==> config.mk <==
export PLATFORM = ihp-sg13g2
export DESIGN_NAME = seat_request_queue
export DESIGN_NICKNAME = d
export VERILOG_FILES = /design/src/rtl/seat_request_queue.sv
export SDC_FILE = /design/constraint.sdc
export NUM_CORES = 1
export LEC_CHECK = 0
export ABC_CLOCK_PERIOD_IN_PS = 1450
export BUFFER_PORTS_ARGS = -buffer_cell sg13g2_buf_4
export CAP_MARGIN = 40
export CORE_MARGIN = 25
export CORE_UTILIZATION = 54
export CTS_BUF_LIST = sg13g2_buf_2 sg13g2_buf_4 sg13g2_buf_8
export DETAILED_ROUTE_END_ITERATION = 6
export PLACE_DENSITY_LB_ADDON = 0.2
export SYNTH_ARGS = -nofsm -noshare
export SYNTH_HDL_FRONTEND = slang
export SYNTH_SLANG_ARGS = --single-unit
export TNS_END_PERCENT = 20
==> constraint.sdc <==
create_clock -name clk -period 1.45 [get_ports clk]
set_clock_uncertainty 0.1 [all_clocks]
set_input_delay 0.145 -clock clk [delete_from_list [all_inputs] [get_ports clk]]
set_output_delay 0.145 -clock clk [all_outputs]
set_load 0.05 [all_outputs]
==> src/rtl/seat_request_queue.sv <==
// Two-kiosk seat request front-end: round-robin grant, validation, FIFO, gap-spaced write replay.
// Define SEAT_REQ_REJECT_CNT_EN to add the saturating reject_cnt output.
module seat_request_queue #(
    parameter int DEPTH = 4,
    parameter int SEATS = 8,
    parameter int GAP   = 1
) (
    input  logic        clk,
    input  logic        rst_n,
    input  logic        k0_valid,
    output logic        k0_ready,
    input  logic [31:0] k0_student_no,
    input  logic [4:0]  k0_seat_no,
    input  logic [1:0]  k0_seat_state,
    input  logic        k1_valid,
    output logic        k1_ready,
    input  logic [31:0] k1_student_no,
    input  logic [4:0]  k1_seat_no,
    input  logic [1:0]  k1_seat_state,
    output logic        write,
    output logic [31:0] Student_No,
    output logic [4:0]  Seat_No,
    output logic [1:0]  Seat_State,
    output logic [4:0]  level,
    output logic        err
`ifdef SEAT_REQ_REJECT_CNT_EN
    ,
    output logic [7:0]  reject_cnt
`endif
);

    localparam int PW = $clog2(DEPTH);
    localparam logic [4:0] LVL_MAX  = 5'(DEPTH);
    localparam logic [4:0] SEAT_MAX = 5'(SEATS);
    localparam logic [2:0] GAP_LOAD = (GAP > 0) ? 3'(GAP - 1) : 3'd0;

    localparam logic [1:0] ST_IDLE  = 2'd0;
    localparam logic [1:0] ST_ISSUE = 2'd1;
    localparam logic [1:0] ST_GAP   = 2'd2;

    typedef struct packed {
        logic [31:0] student;
        logic [4:0]  seat;
        logic [1:0]  state;
    } entry_t;

    entry_t          mem [DEPTH];
    entry_t          req;
    entry_t          hold;
    logic [PW-1:0]   rd_ptr;
    logic [PW-1:0]   wr_ptr;
    logic            rr;
    logic [1:0]      fsm;
    logic [2:0]      gap_cnt;
    logic            grant0;
    logic            grant1;
    logic            accept;
    logic            legal;
    logic            push;
    logic            reject;
    logic            pop_ok;
    logic            pop;

    always_comb begin
        grant0   = k0_valid && (!k1_valid || !rr);
        grant1   = k1_valid && (!k0_valid || rr);
        k0_ready = rst_n && (level < LVL_MAX) && grant0;
        k1_ready = rst_n && (level < LVL_MAX) && grant1;
        accept   = (k0_valid && k0_ready) || (k1_valid && k1_ready);

        req.student = grant0 ? k0_student_no : k1_student_no;
        req.seat    = grant0 ? k0_seat_no    : k1_seat_no;
        req.state   = grant0 ? k0_seat_state : k1_seat_state;

        legal  = (req.seat != 5'd0) && (req.seat <= SEAT_MAX) && (req.state != 2'd3);
        push   = accept && legal;
        reject = accept && !legal;
    end

    // The last GAP cycle may pop directly so pulses with a backlog land GAP+1 cycles apart.
    always_comb begin
        pop_ok = 1'b0;
        case (fsm)
            ST_IDLE:  pop_ok = 1'b1;
            ST_ISSUE: pop_ok = (GAP == 0);
            ST_GAP:   pop_ok = (gap_cnt == 3'd0);
            default:  pop_ok = 1'b0;
        endcase
        pop = pop_ok && (level != 5'd0);
    end

    always_ff @(posedge clk) begin
        if (push) begin
            mem[wr_ptr] <= req;
        end
    end

    // The popped head waits in hold for one cycle and reaches the outputs together with write.
    always_ff @(posedge clk) begin
        if (!rst_n) begin
            rd_ptr     <= '0;
            wr_ptr     <= '0;
            level      <= 5'd0;
            rr         <= 1'b0;
            fsm        <= ST_IDLE;
            gap_cnt    <= 3'd0;
            hold       <= '0;
            write      <= 1'b0;
            Student_No <= 32'd0;
            Seat_No    <= 5'd0;
            Seat_State <= 2'd0;
            err        <= 1'b0;
        end else begin
            if (push) begin
                wr_ptr <= wr_ptr + PW'(1);
            end
            if (pop) begin
                rd_ptr <= rd_ptr + PW'(1);
                hold   <= mem[rd_ptr];
            end
            level <= level + {4'd0, push} - {4'd0, pop};
            rr    <= rr ^ (k0_valid && k1_valid);
            err   <= reject;
            write <= (fsm == ST_ISSUE);
            if (fsm == ST_ISSUE) begin
                {Student_No, Seat_No, Seat_State} <= hold;
            end

            case (fsm)
                ST_IDLE: begin
                    if (pop) begin
                        fsm <= ST_ISSUE;
                    end
                end
                ST_ISSUE: begin
                    if (GAP > 0) begin
                        fsm     <= ST_GAP;
                        gap_cnt <= GAP_LOAD;
                    end else if (!pop) begin
                        fsm <= ST_IDLE;
                    end
                end
                ST_GAP: begin
                    if (gap_cnt == 3'd0) begin
                        fsm <= pop ? ST_ISSUE : ST_IDLE;
                    end else begin
                        gap_cnt <= gap_cnt - 3'd1;
                    end
                end
                default: fsm <= ST_IDLE;
            endcase
        end
    end

`ifdef SEAT_REQ_REJECT_CNT_EN
    always_ff @(posedge clk) begin
        if (!rst_n) begin
            reject_cnt <= 8'd0;
        end else if (reject && (reject_cnt != 8'hFF)) begin
            reject_cnt <= reject_cnt + 8'd1;
        end
    end
`endif

endmodule

== Word-level counts from Yosys, hierarchy flattened ==
Memory sizes are Yosys's and may differ from the RTL's. A register that Yosys moved wholly into a read port is not among the register bits.
Index checks and enable logic that the tools add are counted.

* Memory bits (writable): 156
* Bits in registers: 56
* Output and inout port bits: 48
* Bits of input ports: 82
* Logic and storage cells: 66
* Memories kept: 1

{| class="wikitable"
|+ Memory list
! name !! words !! width !! rd ports !! clocked after memory_dff !! write ports !! line !! text
|-
| mem || 4 || 39 || 1 || 1 || 1 || 47 || <nowiki>entry_t mem [DEPTH];</nowiki>
|}

* Bitwise logic cells: 1
* Magnitude comparators: 2
* Eq/ne operators: 6
* Reductions and logical operators: 28
* Add/subtract/negate cells: 5
* Mux-type cells: 12

{| class="wikitable"
|+ Operator list
! operator !! count
|-
| 32-bit two-way mux || 1
|-
| 1-bit logical AND || 13
|-
| 5-bit nonzero test || 2
|-
| 2-bit != test (second input constant) || 4
|-
| 2-bit two-way mux || 3
|-
| 2-bit case mux with 3 select lines || 1
|-
| 3-bit case mux with 2 select lines || 1
|-
| 5-bit by 1-bit adder with 5-bit output || 1
|-
| 5-bit by 4-bit less-or-equal comparator with 1-bit output (second input constant) || 1
|-
| 1-bit logical NOT || 5
|-
| 5-bit by 3-bit < comparator with 1-bit output (second input constant) || 1
|-
| 5-bit two-way mux || 1
|-
| 5-bit by 1-bit subtractor with 5-bit output || 1
|-
| 2-bit by 1-bit adder with 2-bit output (second input constant) || 2
|-
| 2-bit AND reduction || 2
|-
| 3-bit logical NOT || 1
|-
| 1-bit logical OR || 3
|-
| 1-bit two-way mux || 3
|-
| 3-bit two-way mux || 1
|-
| 3-bit by 1-bit subtractor with 3-bit output (second input constant) || 1
|-
| 2-bit by 1-bit equality test with 1-bit output (second input constant) || 1
|-
| 2-bit equality test (second input constant) || 1
|-
| 2-bit logical NOT || 1
|-
| 1-bit case mux with 2 select lines || 1
|-
| 2 further kinds || 2
|}

== Depth between registers and ports, before layout ==
Gate-level depths: netlist of run 1.

* Depth in word-level cells: 10
* Gate-level depth with buffers: 9
* Depth with buffers taken out: 5

== Least setup slack after synthesis of run 1 ==
Ideal clock, no wire load.

* Path kind: flip-flop to flip-flop
* From: register level[2]
* To: memory mem[0][29] in the netlist's numbering
* Path buffers: 5
* Data required time: 1228 ps
* Clock period less this slack: 1706 ps
* Arrival time: 1484 ps
* Setup slack: -256 ps
* Cell stages (with the launch flop): 10
* Library setup time: 122 ps
* Path through: dfrbpq_1 > buf_8 > nor3_2 > nand3_1 > buf_4 > buf_16 > nor4_2 > buf_8 > buf_16 > mux2_1

* Cells in the longest elaborated chain, start to end: 8
* Elaborated cells on any way between the ends: 10
* Classes of those cells: order compare (1); mux (2); reduce/logical (7)

{| class="wikitable"
|+ Ends and longest elaborated chain
! element !! line !! text
|-
| start, declared || 24 || <nowiki>output logic [4:0] level,</nowiki>
|-
| start signal, assigned || 121 || <nowiki>level <= level + {4'd0, push} - {4'd0, pop};</nowiki>
|-
| 5-bit by 3-bit < comparator with 1-bit output * || 67, 68 ||
|-
| 1-bit logical AND * || 67, 68 ||
|-
| 1-bit logical AND, on equally long branches || 67, 68 ||
|-
| 1-bit logical AND || 69 || <nowiki>accept = (k0_valid && k0_ready) || (k1_valid && k1_ready);</nowiki>
|-
| 1-bit logical OR * || 69 ||
|-
| 1-bit logical AND * || 76 || <nowiki>push = accept && legal;</nowiki>
|-
| 1-bit two-way mux * || 93 || <nowiki>if (push) begin</nowiki>
|-
| 1-bit two-way mux (implied by the code) * || 94 || <nowiki>mem[wr_ptr] <= req;</nowiki>
|-
| end, declared || 47 ||
|}

Every way passes the cells marked *; elsewhere a longest branch is shown, timed or not.

== Worst setup path in the final report of run 1 ==
* From: register rr
* To: memory mem[0][10] in the netlist's numbering

* Cells in the longest elaborated chain, start to end: 10
* Elaborated cells on any way between the ends: 21
* Classes of those cells: order compare (1); eq/ne (1); mux (5); reduce/logical (14)

{| class="wikitable"
|+ Ends and longest elaborated chain
! element !! line !! text
|-
| start, declared || 52 || <nowiki>logic rr;</nowiki>
|-
| start signal, assigned || 122 || <nowiki>rr <= rr ^ (k0_valid && k1_valid);</nowiki>
|-
| 1-bit logical NOT || 65 || <nowiki>grant0 = k0_valid && (!k1_valid || !rr);</nowiki>
|-
| 1-bit logical OR || 65 ||
|-
| 1-bit logical AND || 65 ||
|-
| 5-bit two-way mux || 72 || <nowiki>req.seat = grant0 ? k0_seat_no : k1_seat_no;</nowiki>
|-
| 5-bit by 4-bit less-or-equal comparator with 1-bit output or 5-bit nonzero test (tied branches) || 75 || <nowiki>legal = (req.seat != 5'd0) && (req.seat <= SEAT_MAX) && (req.state != 2'd3);</nowiki>
|-
| 1-bit logical AND (2 in a row) || 75 ||
|-
| 1-bit logical AND || 76 ||
|-
| 1-bit two-way mux || 93 ||
|-
| 1-bit two-way mux (implied by the code) || 94 ||
|}

Parallel ways exist; a longest one is shown, timed or not.

==> results.md, run 1 <==
* Sequential Power Share at a little under three fifths
* Grt ovf at 0
* Most used DFF post-synth: dfrbpq_1
* Period minus WS final at about 1500 ps
* Startpoint types: flop
* First-pass GRT wire length at 55800 um
* Worst skew pair latency at roughly 270 ps
* Tcrit/Tclk final at 103%
* Switching Fraction at a little over a fifth
* Post-route ant nets at 0
* Final setup fails at between 90 and 100
* Die Y at 247 um
* Slew headroom at between 90% and 100%
* IO Port Bufs at around 130
* Share of post-route cells with drive strength above 1 at 20.1%
* Hold path startpoint: k1_valid
* Worst Setup SP: rr
* Yosys top cell by area: dfrbpq_1
* YS warnings at 1
* IO Count at 130
* Max cap viols at 0
* #FFs+latches synth at between 200 and 300
* Clock buffer depth at 3
* Core Footprint at around 38000 um2
* DRC marker count from the first detailed-route iteration at between 200 and 250
* Seq/Total Area, Yosys at approximately 60%
* Final Util at 70.4%
* Synth top area share at ~59%
* Clk network pwr share at between 10% and 20%
* Metal2 Wirelength at a little over 20000 um
* Internal power at 0.0161 W
* Diode count at 0
* GRT Util Overall at a little under 8%
* Post-Route WL at between 30000 and 40000 um
* DR WL Metal4 at approximately 250 um
* RSZ-0062 raised after global routing: yes
* Setup crit end kind: flop
* Logic pwr share at 24.4%
* Worst R2R Start: rr
* Max-fanout violation count at 0
* H-Tree Depth at 3
* Max Used Layer: Metal4
* Die ar. at about 61000 um2
* Status: complete, but fails checks
* Synth cell types at 34
* Largest net degree at the start of global routing at 9
* Initial Utilization at 55.4%
* Failing checks: negative setup slack
* Taps Inserted at 0
* Worst slew pin tran at around 250 ps
* Routability-driven placement congestion ratio at about 0.52
* Peak supply drop at 10900 uV
* Metal3 routed WL at approximately 16000 um
* Synth area leaders: dfrbpq_1 59%, mux2_1 20%, mux4_1 7.1%, nand2_1 3.1%, a21oi_1 2.1%
* CTS Buf Count at approximately 40
* Drt first pass iters at 4
* Layout Nets at between 1000 and 1500
* Static Leak at between 800 and 900 nW
* # DRC at 0
* Post-Place Cells at 1266
* Syn Std Cell Area at 21000 um2
* Max Slew Vio Count at 0
* Number of global-route vias before repair at about 7800
* Vias at about 7100
* Finished Layout Cells at around 1300
* PD cells at between 700 and 800 nW/um2
* Drt wl/cell at roughly 28 um
* Row count at approximately 50
* Vias per cell at 5.37
* Clock Pin Slew Worst Setup and Hold Paths at roughly 30 ps
* Fmax achieved at 0.667 GHz
* Hpwl dp at 28500 um
* Endpoints failing hold at 0
* Area Overhead vs Synth at 27.0%
* CTS tree: done
* CTS Root Cell: buf_8
* PnR worst setup slack at -48.5 ps
* WS Path Type: flop to flop
* Switching power total at 0.00441 W
* Hold Path Class: primary input to flop
* Crit path max fanout at 5
* Initial antenna violation count at 0
* CP arrival at between 1500 and 2000 ps
* Die width at ~250 um
* Mean Syn Cell Area at ~25 um2
* Final Total Pwr at ~0.021 W
* Post-synthesis cell count at around 840
* Worst endpoint required time at 1510 ps
* Clk sink count at 251
[cells in the mapped netlist, types with 6 or more instances]
library cell	n
and2_1	45
buf_1	43
nor2_1	12
mux4_1	39
buf_2	8
o21ai_1	6
nand2_1	89
mux2_1	226
inv_1	6
a21oi_1	48
buf_4	8
dfrbpq_1	251
[cells in the final DEF, fill, tap and decap left out, drive strengths merged]
| cell | instances |
|---|---|
| or2 | 2 |
| nor3 | 5 |
| or4 | 3 |
| nor2 | 12 |
| nand4 | 2 |
| and2 | 45 |
| inv | 7 |
| and4 | 1 |
| and3 | 5 |
| xor2 | 2 |
| nand3 | 4 |
| a22oi | 2 |
| xnor2 | 3 |
| a21oi | 48 |
| nand3b | 2 |
| dlygate4sd3 | 1 |
| or3 | 5 |
| nor2b | 4 |
| nand2b | 2 |
| a221oi | 2 |
| a21o | 1 |
| nor4 | 4 |
| tiehi | 251 |
| buf | 287 |
| mux4 | 39 |
| nand2 | 89 |
| dfrbpq | 251 |
| mux2 | 231 |
| o21ai | 6 |
[metal layers]
layer | global-route usage, % | up-vias
Metal4 | 0 | 0
Metal1 | - | 3936
Metal3 | 12.4 | 56
Metal2 | 19.5 | 3076
Metal5 | 0 | -
[worst paths after layout]
path           endpoint  cells past startpoint  slack (ps)
max reg2reg  mem[0][10]                      8         -50
max          mem[0][10]                      8         -50
min                  rr                      4          30
min reg2reg   mem[0][6]                      1         180
[final cells by class]
type	instances	area, um2
inverters	6	32.7
multi-input cells	519	7940
clock inverters	1	10.9
flip-flops and latches	251	12300
clock buffers	41	967
repair buffers	247	3570
tie cells	251	1820
fillers	1669	11200
[power by group through the flow]
stage / clock network (W) / logic [W] / registers [W]
after floorplan: 0 / 0.00337 / 0.0119
after global placement: 0 / 0.00490 / 0.0118
after detailed placement: 0 / 0.00498 / 0.0119
after CTS: 0.00381 / 0.00503 / 0.0118
after global routing: 0.00405 / 0.00541 / 0.0119
final: 0.00377 / 0.00500 / 0.0117
[kinds of logic after synthesis]
| family | count (synthesis) | synth area share, % |
|---|---|---|
| and+or+nand+nor | 185 | 7.73 |
| DFF | 251 | 58.6 |
| xor gates and xnor gates | 5 | 0.346 |
| other | 1 | 0.0346 |
| muxes | 270 | 27.1 |
| AOI/OAI and AO/OA | 59 | 2.64 |
| buffers and inverters | 72 | 3.54 |
[repair_timing]
item | CTS | global route
pin swaps | 2 | 5
setup endpoints to repair | 140 | 177
setup buffers | 2 | 5
resized for setup | 10 | 20
hold endpoints to repair | 2 | 0
hold buffers | 1 | 0
[per-stage QoR]
step                      instance area, um2  setup slack (ps)  hold slack [ps]  setup TNS (ps)
after floorplan                        22800              -156              155           -6080
after global placement                 25300             -85.3              165           -7440
after detailed placement               25300              -114              170           -9420
after CTS                              26500             -38.5             8.08           -1260
after global routing                   26600              -109             28.6           -7810
final                                  26600             -48.5             29.8           -1450
[worst max-delay path: stages (launching register included)]
cell and delay [ps]:
dfrbpq_2 190, nand2_2 50, a221oi_1 140, a22oi_1 180
buf_8 130, nor4_2 160, buf_4 180, buf_2 100
mux2_1 160
[flip-flops by register name (all words and copies together), names as in the netlist, 3 cells and up]
signal,flops
Seat_No,5
Student_No,32
gap_cnt,3
hold,39
level,5
mem,156
No activity file was read; power rests on OpenSTA's default activity.
==> inputs of run 2 (changes only) <==
--- a/config.mk
+++ b/config.mk
@@ -6,12 +6,12 @@
 export NUM_CORES = 1
 export LEC_CHECK = 0
 export ABC_CLOCK_PERIOD_IN_PS = 1450
-export BUFFER_PORTS_ARGS = -buffer_cell sg13g2_buf_4
 export CAP_MARGIN = 40
 export CORE_MARGIN = 25
-export CORE_UTILIZATION = 54
+export CORE_UTILIZATION = 55
 export CTS_BUF_LIST = sg13g2_buf_2 sg13g2_buf_4 sg13g2_buf_8
 export DETAILED_ROUTE_END_ITERATION = 6
+export DONT_BUFFER_PORTS = 1
 export PLACE_DENSITY_LB_ADDON = 0.2
 export SYNTH_ARGS = -nofsm -noshare
 export SYNTH_HDL_FRONTEND = slang
==> results.md, run 2 (same netlist as run 1, synthesis figures left out) <==
* Status: complete, but fails checks
* Failing checks: negative setup slack
* Peak supply drop at between 7000 and 8000 uV
* Share of post-route cells with drive strength above 1 at 11.0%
* Static Leak at ~960 nW
* Die ar. at roughly 60000 um2
* Worst endpoint required time at roughly 1500 ps
* Worst path max stage delay at approximately 190 ps
* GRT Util Overall at 7.44%
* CP arrival at 1530 ps
* Largest net degree at the start of global routing at 37
* Vias at around 6600
* Number of global-route vias before repair at approximately 7200
* Post-Place Cells at roughly 1100
* H-Tree Depth at 3
* First-pass GRT wire length at approximately 53000 um
* CTS Root Cell: buf_8
* Clock Pin Slew Worst Setup and Hold Paths at 30 ps
* Leading cell type in the layout, fill and taps excluded: tiehi
* Worst slew pin tran at about 340 ps
* Max Slew Vio Count at 0
* Setup crit end kind: flop
* Drt first pass iters at 6
* Drt wl/cell at roughly 29 um
* Reg with most FFs: mem
* Vias per cell at approximately 5.6
* Taps Inserted at 0
* Cell Area, Placed at ~23000 um2
* Startpoint types: flop
* Hold Path Class: primary input to flop
* Row count at 51
* Top flop regs: mem: 156 flops, hold: 39 flops, Student_No: 32 flops
* Core Footprint at 37500 um2
* Die width at roughly 250 um
* Design area at between 20000 and 30000 um2
* Max reg flops at between 150 and 200
* Initial antenna violation count at 0
* Max-fanout violation count at 0
* Hpwl dp at 26200 um
* Finished Layout Cells at ~1200
* IO Port Bufs at 0
* Final setup fails at 34
* Die Y at roughly 250 um
* Critical Path, Cell by Cell: nand2_2, a221oi_1, a22oi_1, buf_8, nor4_2, buf_8, buf_16, mux2_1
* Fmax achieved at slightly below 0.7 GHz
* Clk sink count at 251
* RSZ-0062 raised after global routing: yes
* Metal3 routed WL at approximately 15000 um
* DRC marker count from the first detailed-route iteration at 269
* Commonest non-fill, non-tap cells in the layout: 251 x tiehi, 244 x dfrbpq_1, 226 x mux2_1
* PnR worst setup slack at -33.8 ps
* Diode count at 0
* Period minus WS final at ~1500 ps
* Clock buffer depth at 3
* Crit-path most repeated cell: buf_8
* Area Overhead vs Synth at 19.4%
* Crit path max fanout at 8
* Tcrit/Tclk final at 102%
* WS Path Type: flop to flop
* Slowest stage cell, crit path: dfrbpq_2
* DR WL Metal4 at ~430 um
* CTS tree: done
* Metal2 Wirelength at roughly 19000 um
* IO Count at 130
* Max cap viols at 0
* Pre-CTS WS at -344 ps
* Grt ovf at 0
* Post-Route WL at ~35000 um
* Slew headroom at between 80 and 90%
* PD cells at a little over 800 nW/um2
* Worst skew pair latency at ~270 ps
* Initial Utilization at a little under three fifths
* Post-route ant nets at 0
* Endpoints failing hold at 0
* # DRC at 0
* CTS Buf Count at between 40 and 50
* Routability-driven placement congestion ratio at 0.509
* Layout Nets at about 1300
[run 2: cell count changes in the layout (fill, tap and decap cells not counted)]
cell           delta
a21oi_1           -1
a21oi_2           +1
and3_1            -1
and3_2            +1
buf_1             +4
buf_16            +4
buf_2            -12
buf_4           -132
dfrbpq_1          -4
dfrbpq_2          +4
dlygate4sd3_1    +12
[run 2: path summary, 6_finish.rpt]
check	startpoint	end	slack, ps	cells after the start
max	rr	mem[0][24]	-30	8
min	rst_n	level[2]	20	3
max reg2reg	rr	mem[0][24]	-30	8
min reg2reg	mem[2][6]	mem[2][6]	180	1
[run 2: timing repair]
item                                    CTS  global route
cloned                                    0             0
endpoints found under the setup margin  110           165
hold buffers                             13             0
gates resized for setup                  23            22
hold endpoints to repair                 47             0
pin swaps                                 7             3
setup buffers                             6             4
[run 2: where the power goes]
part | total, W | switching [W] | internal [W]
clock | 0.00374 | 0.00165 | 0.00209
sequential | 0.0120 | 0.000744 | 0.0112
combinational | 0.00464 | 0.00195 | 0.00269
total | 0.0204 | 0.00434 | 0.0160
[run 2: per-stage QoR]
step	TNS (ps)	hold WS (ps)	total power (W)	utilization, %
finish	-466	16.0	0.0204	66.8
global route	-7900	21.3	0.0212	66.8
CTS	-501	0.829	0.0204	66.2
detailed placement	-9910	167	0.0165	62.5
global placement	0	166	0.0164	62.4
floorplan	-6080	155	0.0153	-
[run 2: worst max-delay path: cells and delay by family (launching register included)]
kind	cells	cell delay [ps]
buffers and inverters	3	370
flip-flops	1	190
multiplexers	1	160
AND/OR/NAND/NOR	2	240
AO/OA/AOI/OAI	2	300
[run 2: metal layers]
layer	vias up	GRT usage (%)	share of wire, %
Metal1	3697	-	-
Metal2	2875	18.4	55
Metal3	51	12.0	44
Metal4	0	0	1.2
Metal5	-	0	0
[run 2: final cells by class]
| cell class | instances | area [um2] |
|---|---|---|
| multi-input cells | 519 | 7950 |
| fillers | 1638 | 12400 |
| repair buffers | 123 | 1950 |
| clock buffers | 41 | 967 |
| tie cells | 251 | 1820 |
| flip-flops and latches | 251 | 12300 |
| clock inverters | 1 | 10.9 |
| inverters | 6 | 32.7 |
==> inputs of run 3 (changes only) <==
--- a/config.mk
+++ b/config.mk
@@ -13,6 +13,7 @@
 export DETAILED_ROUTE_END_ITERATION = 6
 export DONT_BUFFER_PORTS = 1
 export PLACE_DENSITY_LB_ADDON = 0.2
+export SKIP_LAST_GASP = 1
 export SYNTH_ARGS = -nofsm -noshare
 export SYNTH_HDL_FRONTEND = slang
 export SYNTH_SLANG_ARGS = --single-unit
==> results.md, run 3 (same netlist as run 1, synthesis figures left out) <==
* Cell Area, Placed at approximately 23000 um2
* Startpoint types: flop
* Die Y at between 200 and 250 um
* Largest net degree at the start of global routing at 37
* Worst endpoint required time at roughly 1500 ps
* Initial antenna violation count at 0
* Max reg flops at between 150 and 200
* Fillcell total at around 1600
* Static Leak at slightly below 1000 nW
* Period minus WS final at 1480 ps
* Post-Place Cells at around 1100
* Initial Utilization at a little under three fifths
* DRC marker count from the first detailed-route iteration at around 250
* Diode count at 0
* Pre-CTS WS at -344 ps
* Hold Path Depth at 3
* R2R cell count at 8
* Fmax achieved at 0.676 GHz
* Finished Layout Cells at between 1000 and 1500
* Row count at slightly above 50
* Worst R2R Start: rr
* IO Count at 130
* First-pass GRT wire length at between 50000 and 60000 um
* Crit-path most repeated cell: buf_8
* Tcrit/Tclk final at 102%
* Vias at 6625
* Worst path max stage delay at 190 ps
* Slowest stage cell, crit path: dfrbpq_2
* Design area at 24900 um2
* Failing checks: negative setup slack
* Worst skew pair latency at ~270 ps
* PnR worst setup slack at -30.3 ps
* Critical Path, Cell by Cell: nand2_2, a221oi_1, a22oi_1, buf_8, nor4_2, buf_8, buf_16, mux2_1
* Routability-driven placement congestion ratio at 0.509
* WS Path Type: flop to flop
* Delay-heaviest family, CP: buffers and inverters
* Max Slew Vio Count at 0
* Taps Inserted at 0
* Core Footprint at between 30000 and 40000 um2
* Grt ovf at 0
* Leading cell type in the layout, fill and taps excluded: tiehi
* CTS Buf Count at 41
* IO Port Bufs at 0
* Top flop regs: mem: 156 flops, hold: 39 flops, Student_No: 32 flops
* Drt wl/cell at 29.3 um
* Setup crit end kind: flop
* Crit path max fanout at 8
* Die ar. at 60200 um2
* CP arrival at 1530 ps
* PD cells at 815 nW/um2
* H-Tree Depth at 3
* Max-fanout violation count at 0
* Flop2flop setup slack at -30 ps
* Hold Path Class: primary input to flop
* Reg with most FFs: mem
* CTS tree: done
* Max cap viols at 0
* Final setup fails at 26
* Clock Pin Slew Worst Setup and Hold Paths at 30 ps
* RSZ-0062 raised after global routing: yes
* GRT Util Overall at between 7 and 8%
* Endpoints failing hold at 0
* Post-Route Setup TNS at -356 ps
* CTS Root Cell: buf_8
* Hold path startpoint: rst_n
* Post-Route WL at ~35000 um
* Peak supply drop at ~7900 uV
* Worst slew pin tran at ~340 ps
* Area Overhead vs Synth at 18.9%
* Die width at roughly 250 um
* Vias per cell at 5.56
* Status: complete, but fails checks
* Drt first pass iters at 6
* Endpoint with the worst hold slack: level[2]
* Layout Nets at ~1300
* Commonest non-fill, non-tap cells in the layout: 251 x tiehi, 245 x dfrbpq_1, 226 x mux2_1
* Reg2reg end: mem[0][24]
* Clk sink count at 251
* Clock buffer depth at 3
* # DRC at 0
* Share of post-route cells with drive strength above 1 at between 10% and 20%
* Worst path bufs/invs at 3
* Post-route ant nets at 0
* Number of global-route vias before repair at 7207
* Hpwl dp at 26200 um
* Slew headroom at just under 90%
==> run 3: per-layer routing <==
metal	global-route usage [%]	vias up	wire, um
Metal1	-	3696	-
Metal2	18.4	2884	19200
Metal3	12.0	45	15300
Metal4	0	0	373
Metal5	0	-	0
==> run 3: worst max path at each step <==
stage / from / endpoint / cells after the start
6_report: rr / mem[0][24] / 8
5_1_grt: rr / mem[0][24] / 8
4_1_cts: rr / mem[0][24] / 8
3_5_place_dp: level[4] / hold[14] / 9
3_3_place_gp: rr / mem[0][5] / 8
2_1_floorplan: level[2] / mem[0][29] / 9
==> run 3: power by group <==
| part | internal, W | switching (W) |
|---|---|---|
| clock network | 0.00209 | 0.00166 |
| logic | 0.00266 | 0.00194 |
| registers | 0.0112 | 0.000739 |
==> run 3: repair_timing <==
action	4_1_cts	5_1_grt
endpoints found under the hold margin	47	0
gates resized for setup	17	16
pin swaps	7	2
setup endpoints to repair	110	186
hold buffers	13	0
setup buffers	6	4
gates cloned	0	0
==> run 3: tightest hold or removal path, stage by stage <==
cell and delay, ps:
nand2_1 30, mux2_1 90, nand3_1 80
==> run 3: layout make-up <==
type / instances / area, um2 / area share [%]
flip-flops and latches: 251 / 12300 / 49.3
tie cells: 251 / 1820 / 7.30
multi-input cells: 519 / 7950 / 31.9
repair buffers: 122 / 1860 / 7.45
clock buffers: 41 / 967 / 3.88
inverters: 6 / 32.7 / 0.131
clock inverters: 1 / 10.9 / 0.0436
==> run 3: through the flow <==
stage	util, %	hold WS (ps)	total power (W)
global placement	62.4	166	0.0164
floorplan	-	155	0.0153
finish	66.6	17.8	0.0203
detailed placement	62.5	167	0.0165
global route	66.6	21.3	0.0211
CTS	66.1	0.829	0.0204
